$ cat src/rtl/elevator_request_scheduler.sv
// elevator_request_scheduler
//
// Latches floor calls for a single car and hands the elevator controller one
// target floor at a time, serving calls in travel order (collective SCAN).
// Dispatch is held off while the controller reports a fault.
//
// Ports:
//   clk            system clock, rising edge
//   rst            asynchronous active-low reset
//   call_req       per-floor call strobes, latched into pending
//   current_floor  car position reported by the controller
//   complete       controller reached request_floor (used only in DISPATCH)
//   fault          OR of controller timer/weight alerts, level-sensitive
//   request_floor  target floor to the controller
//   dispatch_valid request_floor is a live command
//   pending        outstanding calls
//   sched_dir      scan direction, 1 = up, 0 = down
//   busy           not idle, or calls outstanding
module elevator_request_scheduler #(
    parameter int unsigned NUM_FLOORS   = 8,
    parameter int unsigned DWELL_CYCLES = 4
) (
    input  logic                  clk,
    input  logic                  rst,
    input  logic [NUM_FLOORS-1:0] call_req,
    input  logic [2:0]            current_floor,
    input  logic                  complete,
    input  logic                  fault,
    output logic [2:0]            request_floor,
    output logic                  dispatch_valid,
    output logic [NUM_FLOORS-1:0] pending,
    output logic                  sched_dir,
    output logic                  busy
);

    typedef enum logic [1:0] {StIdle, StDispatch, StDwell, StHold} state_e;

    state_e                  state_q;
    logic [7:0]              cnt_q;
    logic [NUM_FLOORS-1:0]   pending_q;
    logic [NUM_FLOORS-1:0]   pending_d;
    logic [2:0]              request_floor_q;
    logic                    dispatch_valid_q;
    logic                    sched_dir_q;
    logic                    busy_q;

    // Pending bits widened to the 3-bit floor address space; unused floors read 0.
    logic [7:0] pend8, call8, clr8, pend_next8;
    logic       cur_ok, here;
    logic       above_any, below_any, rt_up_any, rt_dn_any;
    logic [2:0] above_lo, below_hi, rt_up, rt_dn;
    logic       tgt_any, tgt_dir;
    logic [2:0] tgt;
    logic       to_idle;

    assign pend8  = 8'(pending_q);
    assign call8  = 8'(call_req);
    assign cur_ok = 32'(current_floor) < NUM_FLOORS;
    assign here   = pend8[current_floor];

    // Nearest pending floors relative to the car and to the current target.
    always_comb begin
        above_any = 1'b0;
        above_lo  = '0;
        below_any = 1'b0;
        below_hi  = '0;
        rt_up_any = 1'b0;
        rt_up     = '0;
        rt_dn_any = 1'b0;
        rt_dn     = '0;
        // Descending scan: the last hit is the lowest qualifying floor.
        for (int i = 7; i >= 0; i--) begin
            if (pend8[i] && (i > int'(current_floor))) begin
                above_any = 1'b1;
                above_lo  = 3'(i);
                if (i < int'(request_floor_q)) begin
                    rt_up_any = 1'b1;
                    rt_up     = 3'(i);
                end
            end
        end
        // Ascending scan: the last hit is the highest qualifying floor.
        for (int i = 0; i < 8; i++) begin
            if (pend8[i] && (i < int'(current_floor))) begin
                below_any = 1'b1;
                below_hi  = 3'(i);
                if (i > int'(request_floor_q)) begin
                    rt_dn_any = 1'b1;
                    rt_dn     = 3'(i);
                end
            end
        end
    end

    // SCAN choice from IDLE: keep direction while calls remain ahead, else reverse.
    always_comb begin
        tgt_any = above_any || below_any;
        tgt_dir = sched_dir_q;
        tgt     = '0;
        if (sched_dir_q) begin
            if (above_any) begin
                tgt = above_lo;
            end else if (below_any) begin
                tgt     = below_hi;
                tgt_dir = 1'b0;
            end
        end else begin
            if (below_any) begin
                tgt = below_hi;
            end else if (above_any) begin
                tgt     = above_lo;
                tgt_dir = 1'b1;
            end
        end
    end

    // Served-floor clear mask and next-state-is-IDLE flag (feeds busy).
    always_comb begin
        clr8    = '0;
        to_idle = 1'b0;
        unique case (state_q)
            StIdle: begin
                if (!fault) begin
                    if (!cur_ok)       to_idle = 1'b1;
                    else if (here)     clr8    = 8'b1 << current_floor;
                    else if (!tgt_any) to_idle = 1'b1;
                end
            end
            StDispatch: begin
                if (!fault && complete) clr8 = 8'b1 << request_floor_q;
            end
            StDwell: begin
                if (!fault && (cnt_q == 8'd0)) to_idle = 1'b1;
            end
            StHold: begin
                if (!fault) to_idle = 1'b1;
            end
            default: ;
        endcase
    end

    // Clear wins over a same-edge call for the same floor.
    assign pend_next8 = (pend8 | call8) & ~clr8;
    assign pending_d  = pend_next8[NUM_FLOORS-1:0];

    always_ff @(posedge clk or negedge rst) begin
        if (!rst) begin
            state_q          <= StIdle;
            cnt_q            <= '0;
            pending_q        <= '0;
            request_floor_q  <= '0;
            dispatch_valid_q <= 1'b0;
            sched_dir_q      <= 1'b1;
            busy_q           <= 1'b0;
        end else begin
            pending_q <= pending_d;
            busy_q    <= !to_idle || (|pending_d);
            unique case (state_q)
                StIdle: begin
                    if (fault) begin
                        state_q <= StHold;
                    end else if (cur_ok) begin
                        if (here) begin
                            state_q <= StDwell;
                            cnt_q   <= 8'(DWELL_CYCLES - 1);
                        end else if (tgt_any) begin
                            request_floor_q  <= tgt;
                            sched_dir_q      <= tgt_dir;
                            dispatch_valid_q <= 1'b1;
                            state_q          <= StDispatch;
                        end
                    end
                end
                StDispatch: begin
                    if (fault) begin
                        dispatch_valid_q <= 1'b0;
                        state_q          <= StHold;
                    end else if (complete) begin
                        dispatch_valid_q <= 1'b0;
                        state_q          <= StDwell;
                        cnt_q            <= 8'(DWELL_CYCLES - 1);
                    end else if (sched_dir_q && rt_up_any) begin
                        request_floor_q <= rt_up;
                    end else if (!sched_dir_q && rt_dn_any) begin
                        request_floor_q <= rt_dn;
                    end
                end
                StDwell: begin
                    if (fault)                  state_q <= StHold;
                    else if (cnt_q == 8'd0)     state_q <= StIdle;
                    else                        cnt_q   <= cnt_q - 8'd1;
                end
                StHold: begin
                    dispatch_valid_q <= 1'b0;
                    if (!fault) state_q <= StIdle;
                end
                default: state_q <= StIdle;
            endcase
        end
    end

    assign request_floor  = request_floor_q;
    assign dispatch_valid = dispatch_valid_q;
    assign pending        = pending_q;
    assign sched_dir      = sched_dir_q;
    assign busy           = busy_q;

endmodule
$ cat config.mk
export PLATFORM = ihp-sg13g2
export DESIGN_NAME = elevator_request_scheduler
export DESIGN_NICKNAME = d
export VERILOG_FILES = /design/src/rtl/elevator_request_scheduler.sv
export SDC_FILE = /design/constraint.sdc
export NUM_CORES = 1
export LEC_CHECK = 0
export BUFFER_PORTS_ARGS = -buffer_cell sg13g2_buf_2
export CORE_UTILIZATION = 25
export DETAILED_ROUTE_END_ITERATION = 8
export PLACE_DENSITY_LB_ADDON = 0.15
export SYNTH_ARGS = -nofsm -noshare
export SYNTH_HDL_FRONTEND = slang
export SYNTH_SLANG_ARGS = --single-unit
$ cat constraint.sdc
create_clock -name clk -period 4.07 [get_ports clk]
set_input_delay 0.814 -clock clk [delete_from_list [all_inputs] [get_ports clk]]
set_output_delay 0.814 -clock clk [all_outputs]
set_load 0.05 [all_outputs]
$ cat ihp-sg13g2_excerpts/config.mk
# Excerpt of ihp-sg13g2/config.mk
# The design's config.mk overrides what is set with ?=.
export DONT_USE_CELLS += \
sg13g2_lgcp_1 \
sg13g2_sighold \
sg13g2_slgcp_1 \
sg13g2_dfrbp_2
export IO_PLACER_V ?= Metal2
export IO_PLACER_H ?= Metal3
export CORE_MARGIN ?= 17.5
export PLACE_DENSITY ?= 0.65
export MIN_ROUTING_LAYER    ?= Metal2
export MAX_ROUTING_LAYER    ?= Metal5
$ cat ihp-sg13g2_excerpts/tech.lef
# Excerpt of ihp-sg13g2/lef/sg13g2_tech.lef
LAYER Metal1
  TYPE ROUTING ;
  DIRECTION HORIZONTAL ;
  PITCH 0.42 ;
  WIDTH 0.16 ;
END Metal1
LAYER Metal2
  TYPE ROUTING ;
  DIRECTION VERTICAL ;
  PITCH 0.48 ;
  WIDTH 0.20 ;
END Metal2
LAYER Metal3
  TYPE ROUTING ;
  DIRECTION HORIZONTAL ;
  PITCH 0.42 ;
  WIDTH 0.20 ;
END Metal3
LAYER Metal4
  TYPE ROUTING ;
  DIRECTION VERTICAL ;
  PITCH 0.48 ;
  WIDTH 0.20 ;
END Metal4
LAYER Metal5
  TYPE ROUTING ;
  DIRECTION HORIZONTAL ;
  PITCH 0.42 ;
  WIDTH 0.20 ;
END Metal5
# Excerpt of ihp-sg13g2/lef/sg13g2_stdcell.lef
SITE CoreSite
  CLASS CORE ;
  SIZE 0.48 BY 3.78 ;
END CoreSite
$ cat ihp-sg13g2_excerpts/setRC.tcl
# Excerpt of ihp-sg13g2/setRC.tcl
# kohm/um and pF/um, for estimates until the routed wires are extracted.
set_layer_rc -layer Metal2 -resistance 2.53519E-03 -capacitance 1.69121E-04
set_layer_rc -layer Metal3 -resistance 1.54329E-03 -capacitance 1.82832E-04
set_layer_rc -layer Metal4 -resistance 6.31424E-04 -capacitance 1.66454E-04
set_layer_rc -layer Metal5 -resistance 6.84051E-04 -capacitance 8.57431E-05
set_wire_rc -signal -resistance 2.07259E-03 -capacitance 1.73072E-04
set_wire_rc -clock -resistance 2.48603E-03 -capacitance 1.44812E-04
$ cat ihp-sg13g2_excerpts/cells.lib
/* An excerpt, not the whole library; the values are those that the flow read. Cells: for some kinds
   of gate, the type with the most instances after synthesis. Some cells of the worst setup path
   after layout are included. Delay tables are given for some arcs of that path. The other tables
   are samples, cut to their first index points. Everything else is left out. */
/* ihp-sg13g2/lib/sg13g2_stdcell_typ_1p20V_25C.lib */
library (sg13g2_stdcell_typ_1p20V_25C) {
  delay_model : table_lookup;
  capacitive_load_unit (1,pf);
  leakage_power_unit : "1pW";
  time_unit : "1ns";
  voltage_unit : "1V";
  nom_temperature : 25;
  nom_voltage : 1.2;
  operating_conditions (sg13g2_stdcell_typ_1p20V_25C) {
    process : 1;
    temperature : 25;
    voltage : 1.2;
  }
  power_lut_template (POWER_7x7ds1) {
    variable_1 : input_transition_time;
    variable_2 : total_output_net_capacitance;
  }
  lu_table_template (TIMING_DELAY_7x7ds1) {
    variable_1 : input_net_transition;
    variable_2 : total_output_net_capacitance;
  }
  cell (sg13g2_a21oi_1) {
    area : 9.072;
    cell_leakage_power : 114.477;
    pin (Y) {
      direction : "output";
      function : "!((A1*A2)+B1)";
      timing () {
        related_pin : "A1";
        timing_sense : negative_unate;
        timing_type : combinational;
        cell_rise (TIMING_DELAY_7x7ds1) {
          index_1 ("0.0186, 0.0966, 0.174, 0.3294, 0.6408, 1.263, 2.5074");
          index_2 ("0.001, 0.0234, 0.039, 0.0648, 0.108, 0.18, 0.3");
          values ( \
            "0.0469102, 0.178703, 0.268736, 0.417645, 0.666346, 1.08112, 1.77306", \
            "0.0726478, 0.211162, 0.301619, 0.450773, 0.700058, 1.11469, 1.80719", \
            "0.0867366, 0.238452, 0.33006, 0.479457, 0.728737, 1.14493, 1.8359", \
            "0.104241, 0.286579, 0.384197, 0.536899, 0.787412, 1.20277, 1.8944", \
            "0.123357, 0.362764, 0.476565, 0.644055, 0.90416, 1.32262, 2.015", \
            "0.142695, 0.469674, 0.613915, 0.814119, 1.10644, 1.5496, 2.25152", \
            "0.167298, 0.610371, 0.806202, 1.06678, 1.42268, 1.93598, 2.69387" \
          );
        }
      }
      internal_power () {
        related_pin : "B1";
        rise_power (POWER_7x7ds1) {
          index_1 ("0.0186, 0.0966, 0.174");
          index_2 ("0.001, 0.0234, 0.039");
          values ( \
            "0.00220478, 0.00264468, 0.0026041", \
            "0.00214634, 0.00240001, 0.00244723", \
            "0.00229774, 0.00232475, 0.00238325" \
          );
        }
      }
    }
    pin (A1) {
      direction : "input";
      capacitance : 0.00301392;
    }
    pin (A2) {
      direction : "input";
      capacitance : 0.00304949;
    }
    pin (B1) {
      direction : "input";
      capacitance : 0.00287829;
    }
  }
  cell (sg13g2_buf_1) {
    area : 7.2576;
    pin (X) {
      direction : "output";
      function : "A";
      timing () {
        related_pin : "A";
        timing_sense : positive_unate;
        timing_type : combinational;
        cell_rise (TIMING_DELAY_7x7ds1) {
          index_1 ("0.0186, 0.0966, 0.174, 0.3294, 0.6408, 1.263, 2.5074");
          index_2 ("0.001, 0.0234, 0.039, 0.0648, 0.108, 0.18, 0.3");
          values ( \
            "0.0497009, 0.115315, 0.158891, 0.230819, 0.350969, 0.551218, 0.884669", \
            "0.0829743, 0.149228, 0.192875, 0.26469, 0.385024, 0.585176, 0.91895", \
            "0.103788, 0.170779, 0.214343, 0.286279, 0.406452, 0.606907, 0.940268", \
            "0.132908, 0.202704, 0.246186, 0.317797, 0.437829, 0.63809, 0.971759", \
            "0.172056, 0.249008, 0.292117, 0.363637, 0.483223, 0.683356, 1.01661", \
            "0.224761, 0.315172, 0.358203, 0.429152, 0.5489, 0.747993, 1.08054", \
            "0.295565, 0.406667, 0.45348, 0.525325, 0.64542, 0.845755, 1.1786" \
          );
        }
      }
    }
    pin (A) {
      direction : "input";
      capacitance : 0.00226339;
    }
  }
  cell (sg13g2_nand2_1) {
    area : 7.2576;
    pin (Y) {
      direction : "output";
      function : "!(A*B)";
      timing () {
        related_pin : "A";
        timing_sense : negative_unate;
        timing_type : combinational;
        cell_fall (TIMING_DELAY_7x7ds1) {
          index_1 ("0.0186, 0.0966, 0.174, 0.3294, 0.6408, 1.263, 2.5074");
          index_2 ("0.001, 0.0234, 0.039, 0.0648, 0.108, 0.18, 0.3");
          values ( \
            "0.0301493, 0.124142, 0.187883, 0.29313, 0.469409, 0.762919, 1.25192", \
            "0.0529312, 0.165599, 0.230177, 0.335584, 0.511926, 0.805905, 1.2946", \
            "0.0657727, 0.201198, 0.27019, 0.377409, 0.55381, 0.84744, 1.33675", \
            "0.083334, 0.257155, 0.338092, 0.455491, 0.636576, 0.930417, 1.41947", \
            "0.108238, 0.339725, 0.442995, 0.58445, 0.789091, 1.09727, 1.58804", \
            "0.142924, 0.458353, 0.594399, 0.778627, 1.03151, 1.38982, 1.91688", \
            "0.191579, 0.617376, 0.80621, 1.05328, 1.38733, 1.84044, 2.47157" \
          );
        }
      }
    }
    pin (A) {
      direction : "input";
      capacitance : 0.00288593;
    }
    pin (B) {
      direction : "input";
      capacitance : 0.00297812;
    }
  }
  cell (sg13g2_nor2_1) {
    area : 7.2576;
    cell_leakage_power : 82.9235;
    pin (Y) {
      direction : "output";
      function : "!(A+B)";
    }
    pin (A) {
      direction : "input";
      capacitance : 0.00304068;
    }
    pin (B) {
      direction : "input";
      capacitance : 0.00291906;
    }
  }
  cell (sg13g2_o21ai_1) {
    area : 9.072;
    cell_leakage_power : 126.64;
    pin (Y) {
      direction : "output";
      function : "!((A1+A2)*B1)";
      internal_power () {
        related_pin : "B1";
        rise_power (POWER_7x7ds1) {
          index_1 ("0.0186, 0.0966, 0.174");
          index_2 ("0.001, 0.0234, 0.039");
          values ( \
            "0.00172614, 0.00224959, 0.00224182", \
            "0.00156982, 0.00200902, 0.00204874", \
            "0.00172095, 0.00186158, 0.00200056" \
          );
        }
      }
    }
    pin (A1) {
      direction : "input";
      capacitance : 0.00337155;
    }
    pin (A2) {
      direction : "input";
      capacitance : 0.0033406;
    }
    pin (B1) {
      direction : "input";
      capacitance : 0.00320963;
    }
  }
}
Word level (Yosys, flattened, before mapping)
Index checks and enable logic that the tools add are counted.
Word-level totals
  register bits: 24
  output and inout bits: 14
  RAM bits: 0
  bits of input ports: 15
  logic and storage cells: 220
  bits in latches: 0
  bits in read-only memories: 0
  memories: 0
Operators by class
  multipliers: 0
  multiplexer cells: 127
  eq/ne operators: 17
  reductions and logical operators: 34
  bitwise gates (word level): 5
  div/mod/pow operators: 0
  shift-type cells: 2
  $lt $le $gt $ge: 27
  $add $sub $neg: 1
Operators with widths (count)
  $mux W3: 46
  $mux W8: 9
  $mux W1: 57
  $pmux W8 S3: 1
  $gt A3 B3 Y1 const A: 7
  $ne A2 B2 Y1 const B: 10
  $logic_and A1 B1 Y1: 18
  $lt A3 B3 Y1 const A: 6
  $mux W2: 8
  $pmux W8 S2: 1
  $shl A1 B3 Y8 const A: 2
  $reduce_and A7 Y1: 2
  $gt A2 B3 Y1 const A: 4
  $lt A2 B3 Y1 const A: 4
  $lt A1 B3 Y1 const A: 3
  $ne A3 B3 Y1 const B: 3
  $and A8 B8 Y8: 1
  $logic_not A8 Y1: 1
  $not A8 Y8: 1
  $or A8 B8 Y8: 1
  $pmux W2 S4: 1
  $reduce_and A4 Y1: 2
  $reduce_or A8 Y1: 1
  $sub A8 B1 Y8 const B: 1
  other kinds (15): 23

Logic depth before layout (Yosys ltp)
  depth after elaboration: 19
  depth in mapped cells: 10
  mapped depth without buffers: 7

Worst setup path after synthesis
OpenSTA, ideal clock, no wires.
  path type: input -> register
  start point: input current_floor[0]
  end point: register busy_q (netlist: busy)
  setup time: 124 ps
  required time: 3946 ps
  data arrival time: 1871 ps
  setup slack: 2075 ps
  buffers on the path: 1
  stages: 8
  cells stage by stage: buf_8 mux2_1 mux2_1 a221oi_1 and2_1 a21o_1 o21ai_1 or4_1
Between the ends
  word-level cells in the longest chain between the ends: 16
  elaborated cells between the ends (all ways): 58
  those cells by class: order compare (14); shift (1); mux (23); bitwise (2); reduce/logical (18)
RTL lines
  from (decl): line 26  | input logic [2:0] current_floor,
  $gt A3 B3 Y1 or $lt A1 B3 Y1 (tied branches): line 73, 84
  $logic_and A1 B1 Y1 (on tied branches): line 73, 84
  $mux W1 (on tied branches) (7 in a row): line 73, 84
  $logic_or A1 B1 Y1: line 97  | tgt_any = above_any || below_any;
  $mux W1: line 126  | else if (!tgt_any) to_idle = 1'b1;
  $mux W1: line 125  | else if (here) clr8 = 8'b1 << current_floor;
  $mux W1: line 123  | if (!fault) begin
  $pmux W1 S3: line 121  | unique case (state_q)
  $logic_not A1 Y1: line 157  | busy_q <= !to_idle || (|pending_d);
  $logic_or A1 B1 Y1 *: line 157
  to (signal assigned): line 157
  to (decl): line 45  | logic busy_q;
Mark *: on every way between the ends. The rest lies on a longest branch, timed or not. The select of a mux whose other input is x is not followed.
A chain may end at the register's enable or synchronous reset.

Worst setup path in the final report
Ends and elaborated chain as after synthesis.

The excerpt's cells in the synthesized netlist
Instances and area
  o21ai_1: count 37, area 335.7 sq um
  a21oi_1: count 31, area 281.2 sq um
  nor2_1: count 27, area 196.0 sq um
  nand2_1: count 20, area 145.2 sq um
  buf_1: count 6, area 43.5 sq um
  types not in the excerpt (25): count 188, area 2902.8 sq um
  all cells: count 309, area 3904.3 sq um

Worst setup path after layout, arc by arc
With extracted wires. A load is pins plus wire; the timer also models wire resistance, so a delay can differ from the table's value at that load.
Start of the path
  path type: input -> register
  arrival at the input port: 0.8140 ns
Arc by arc
  buf_2: arc A to X, edge in and out rise to rise, wire delay to the input 0.0000 ns, input transition 0.0001 ns, load capacitance 0.0254 pF, arc delay 0.0842 ns
  buf_1: arc A to X, edge in and out rise to rise, wire delay to the input 0.0002 ns, input transition 0.0606 ns, load capacitance 0.0303 pF, arc delay 0.1525 ns
  buf_1: arc A to X, edge in and out rise to rise, wire delay to the input 0.0004 ns, input transition 0.1294 ns, load capacitance 0.0333 pF, arc delay 0.1856 ns
  buf_1: arc A to X, edge in and out rise to rise, wire delay to the input 0.0008 ns, input transition 0.1416 ns, load capacitance 0.0384 pF, arc delay 0.2033 ns
  nand2_1: arc A to Y, edge in and out rise to fall, wire delay to the input 0.0002 ns, input transition 0.1620 ns, load capacitance 0.0041 pF, arc delay 0.0818 ns
  a21oi_1: arc A1 to Y, edge in and out fall to rise, wire delay to the input 0.0000 ns, input transition 0.0590 ns, load capacitance 0.0078 pF, arc delay 0.1016 ns
  a221oi_1: arc C1 to Y, edge in and out rise to fall, wire delay to the input 0.0001 ns, input transition 0.1062 ns, load capacitance 0.0335 pF, arc delay 0.1518 ns
  nand2b_1: arc A_N to Y, edge in and out fall to fall, wire delay to the input 0.0007 ns, input transition 0.2266 ns, load capacitance 0.0177 pF, arc delay 0.1967 ns
  nor2_1: arc B to Y, edge in and out fall to rise, wire delay to the input 0.0002 ns, input transition 0.1592 ns, load capacitance 0.0200 pF, arc delay 0.2053 ns
  a22oi_1: arc B2 to Y, edge in and out rise to fall, wire delay to the input 0.0002 ns, input transition 0.1961 ns, load capacitance 0.0074 pF, arc delay 0.1165 ns
  or4_1: arc D to X, edge in and out fall to fall, wire delay to the input 0.0001 ns, input transition 0.0977 ns, load capacitance 0.0042 pF, arc delay 0.1795 ns
At the end point
  data arrival time: 2.4759 ns
  required time: 4.1406 ns
  setup slack: 1.6648 ns

==> summary.md <==
| Metric | Value |
|---|---|
| Worst-case clock buffer depth | `2` |
| Max Cap Viol | `0` |
| Vias in the first global route | `2452` |
| Clock power share | `12.4%` |
| Metal4 WL | `297 µm` |
| Netlist cell types | `30` |
| All-Layer GR Usage | `5.37%` |
| Max FO, Critical Path | `8` |
| Synth Warn # | `1` |
| Metal2 Wirelength | `5030 µm` |
| Final wirelength | `9900 µm` |
| # DRC | `0` |
| Register area | `1180 µm²` |
| Post-Syn Nets | `324` |
| HP Class | `reg2reg` |
| Ratio of cells with drive above 1 in the final layout | `10.3%` |
| Die Y | `160 µm` |
| CP Data Required Time | `4140 ps` |
| GP Congestion | `0.458` |
| Worst Skew | `6.63 ps` |
| Fillers | `1076` |
| Max-slew violations | `0` |
| Setup_tns | `0 ps` |
| Area Growth Syn to Fin | `8.83%` |
| Gr ovfl total | `0` |
| Pwr Density | `181 nW/µm²` |
| RSZ-0062 raised after global routing | `no` |
| Num ports | `29` |
| # rows | `32` |
| Status | `finished clean` |
| Max VDD drop | `1620 µV` |
| Crit path capture type | `register` |
| Endpoints failing setup | `0` |
| CTS Root Cell | `buf_4` |
| Max-fanout violation count | `0` |
| Initial antenna violation count | `0` |
| Post-cts resize count | `0` |
| Die ar. | `25600 µm²` |
| Crit path arrival time | `2480 ps` |
| Crit start category | `input pin` |
| Metal3 WL | `4570 µm` |
| 1st-iter DRT viols | `191` |
| Pleak | `682 nW` |
| Clock tree sinks | `24` |
| Largest cells by area after synthesis | `dfrbpq_1, o21ai_1, a21oi_1` |
| Synth top area share | `30.1%` |
| CORE AREA | `15000 µm²` |
| Slew @ Worst Pin | `474 ps` |
| Leading area contributor after synthesis | `dfrbpq_1` |
| Input/output buffers | `28` |
| Seq cells post-synth | `24` |
| Tcrit/Tclk final | `59.1%` |
| Switching share of power | `33.4%` |
| Worst-path clk slew | `50 ps` |
| Initial core utilization | `26.0%` |
| Final core area utilization | `28.3%` |
| CTS tree | `built` |
| Nets | `368` |
| Mapped Avg Cell Area | `12.6 µm²` |
| Seq pwr share | `52.2%` |
| Worst skew pair latency | `190 ps` |
| Power, Total | `0.000771 W` |
| Largest net degree at the start of global routing | `9` |
| CTS buffer count | `5` |
| CP Class | `in2reg` |
| Well Taps | `0` |
| Reported net switching power | `0.000258 W` |
| First-pass GRT wire length | `16000 µm` |
| Detail Route Antenna Nets | `0` |
| Post-route insts no fill | `351` |
| TritonRoute pass-1 iters | `4` |
| Fmax | `416 MHz` |
| Via density per instance | `6.73` |
| Via count | `2361` |
| DR WL/cell | `28.2 µm` |
| # diodes | `0` |
| Comb pwr share | `35.5%` |
| Register area share after synthesis | `30.1%` |
| Hold_buf cts | `0` |
| Max_slew headroom | `81.1%` |
| DIE WIDTH | `160 µm` |
| Crit path time final | `2410 ps` |
| Hold Fails Final Rpt | `0` |
| Hpwl dp | `8140 µm` |
| Area occupied by multi-input gates | `2500 µm²` |
| Placed Cells | `346` |
| Post-Synthesis Cells | `309` |
| Int Power | `0.000513 W` |
| Htree depth | `2` |
| Synth Cell Area | `3900 µm²` |
| Post-CTS Setup Repair Bufs | `0` |
[power by group through the flow]
stage | Clock, W | Combinational, W | Sequential, W
4_1_cts | 0.0000991 | 0.000275 | 0.000403
2_1_floorplan | 0 | 0.000162 | 0.000431
5_1_grt | 0.000109 | 0.000304 | 0.000409
3_5_place_dp | 0 | 0.000274 | 0.000407
6_report | 0.0000953 | 0.000274 | 0.000402
3_3_place_gp | 0 | 0.000277 | 0.000407
[metrics by stage]
| stage | cell area, µm² | hold WS, ps | worst slack, ps |
|---|---|---|---|
| after floorplan | 3900 | 253 | 2070 |
| after global placement | 4180 | 264 | 1430 |
| after detailed placement | 4180 | 266 | 1480 |
| after CTS | 4250 | 280 | 1660 |
| after global routing | 4250 | 291 | 1460 |
| final | 4250 | 279 | 1660 |
[per-layer routing]
layer | share of wire [%] | global-route usage (%)
Metal2 | 51 | 13.3
Metal5 | 0 | 0
Metal3 | 46 | 8.69
Metal4 | 3.0 | 0
[layout by cell type (no fill, tap or decap)]
master | Yosys | layout
a21o_1 | 14 | 14
a21oi_1 | 31 | 31
a21oi_2 | 1 | 1
a221oi_1 | 10 | 10
a22oi_1 | 7 | 7
and2_1 | 14 | 14
and3_1 | 2 | 2
and4_1 | 1 | 1
buf_1 | 6 | 22
buf_2 | 4 | 28
buf_4 | 1 | 5
dfrbpq_1 | 24 | 24
inv_1 | 16 | 16
mux2_1 | 8 | 8
nand2_1 | 20 | 20
nand2_2 | 1 | 1
nand2b_1 | 20 | 20
nand3_1 | 10 | 10
nand3b_1 | 7 | 7
nand4_1 | 4 | 4
nor2_1 | 27 | 27
nor2b_1 | 13 | 13
nor2b_2 | 1 | 1
nor3_1 | 8 | 8
nor4_1 | 4 | 4
o21ai_1 | 37 | 37
or2_1 | 14 | 14
or3_1 | 1 | 1
or4_1 | 1 | 1
[critical path, cell delays in order]
cell and delay, ps:
buf_2 80, buf_1 150, buf_1 190, buf_1 200
nand2_1 80, a21oi_1 100, a221oi_1 150, nand2b_1 200
nor2_1 210, a22oi_1 120, or4_1 180
[sequential cells by signal, indices dropped and copies added, names as in the netlist]
register        count
pending             8
request_floor       3
state_q             2
cnt_q               8
sched_dir           1
busy                1
dispatch_valid      1
[path summary, 6_finish.rpt]
check                            startpoint         end  cells past startpoint  slack, ps
setup / recovery           current_floor[0]        busy                     11       1660
hold / removal                     cnt_q[7]    cnt_q[7]                      2        280
setup reg to reg                 pending[3]    cnt_q[4]                      8       2340
hold reg to reg                    cnt_q[7]    cnt_q[7]                      2        280
max in group asynchronous               rst  pending[3]                      3       2710
min in group asynchronous               rst    cnt_q[4]                      1        810
[cell type report]
| cell class | count | area share [%] |
|---|---|---|
| clock buffers | 5 | 1.71 |
| repair buffers | 50 | 9.74 |
| flip-flops and latches | 24 | 27.7 |
| multi-input cells | 256 | 58.8 |
| inverters | 16 | 2.05 |
[Yosys cell counts]
cell type,count
a21o_1,14
a21oi_1,31
a21oi_2,1
a221oi_1,10
a22oi_1,7
and2_1,14
and3_1,2
and4_1,1
buf_1,6
buf_2,4
buf_4,1
buf_8,2
dfrbpq_1,24
inv_1,16
mux2_1,8
nand2_1,20
nand2_2,1
nand2b_1,20
nand3_1,10
nand3b_1,7
nand4_1,4
nor2_1,27
nor2b_1,13
nor2b_2,1
nor3_1,8
nor4_1,4
o21ai_1,37
or2_1,14
or3_1,1
or4_1,1
[kinds of logic after synthesis]
logic type             count (synthesis)  synth area share, %
and+or+nand+nor                      148                 33.9
AOI/OAI and AO/OA                    100                 26.4
buffers and inverters                 29                 5.86
DFF                                   24                 30.1
muxes                                  8                 3.72
No activity file was read; power rests on OpenSTA's default activity.
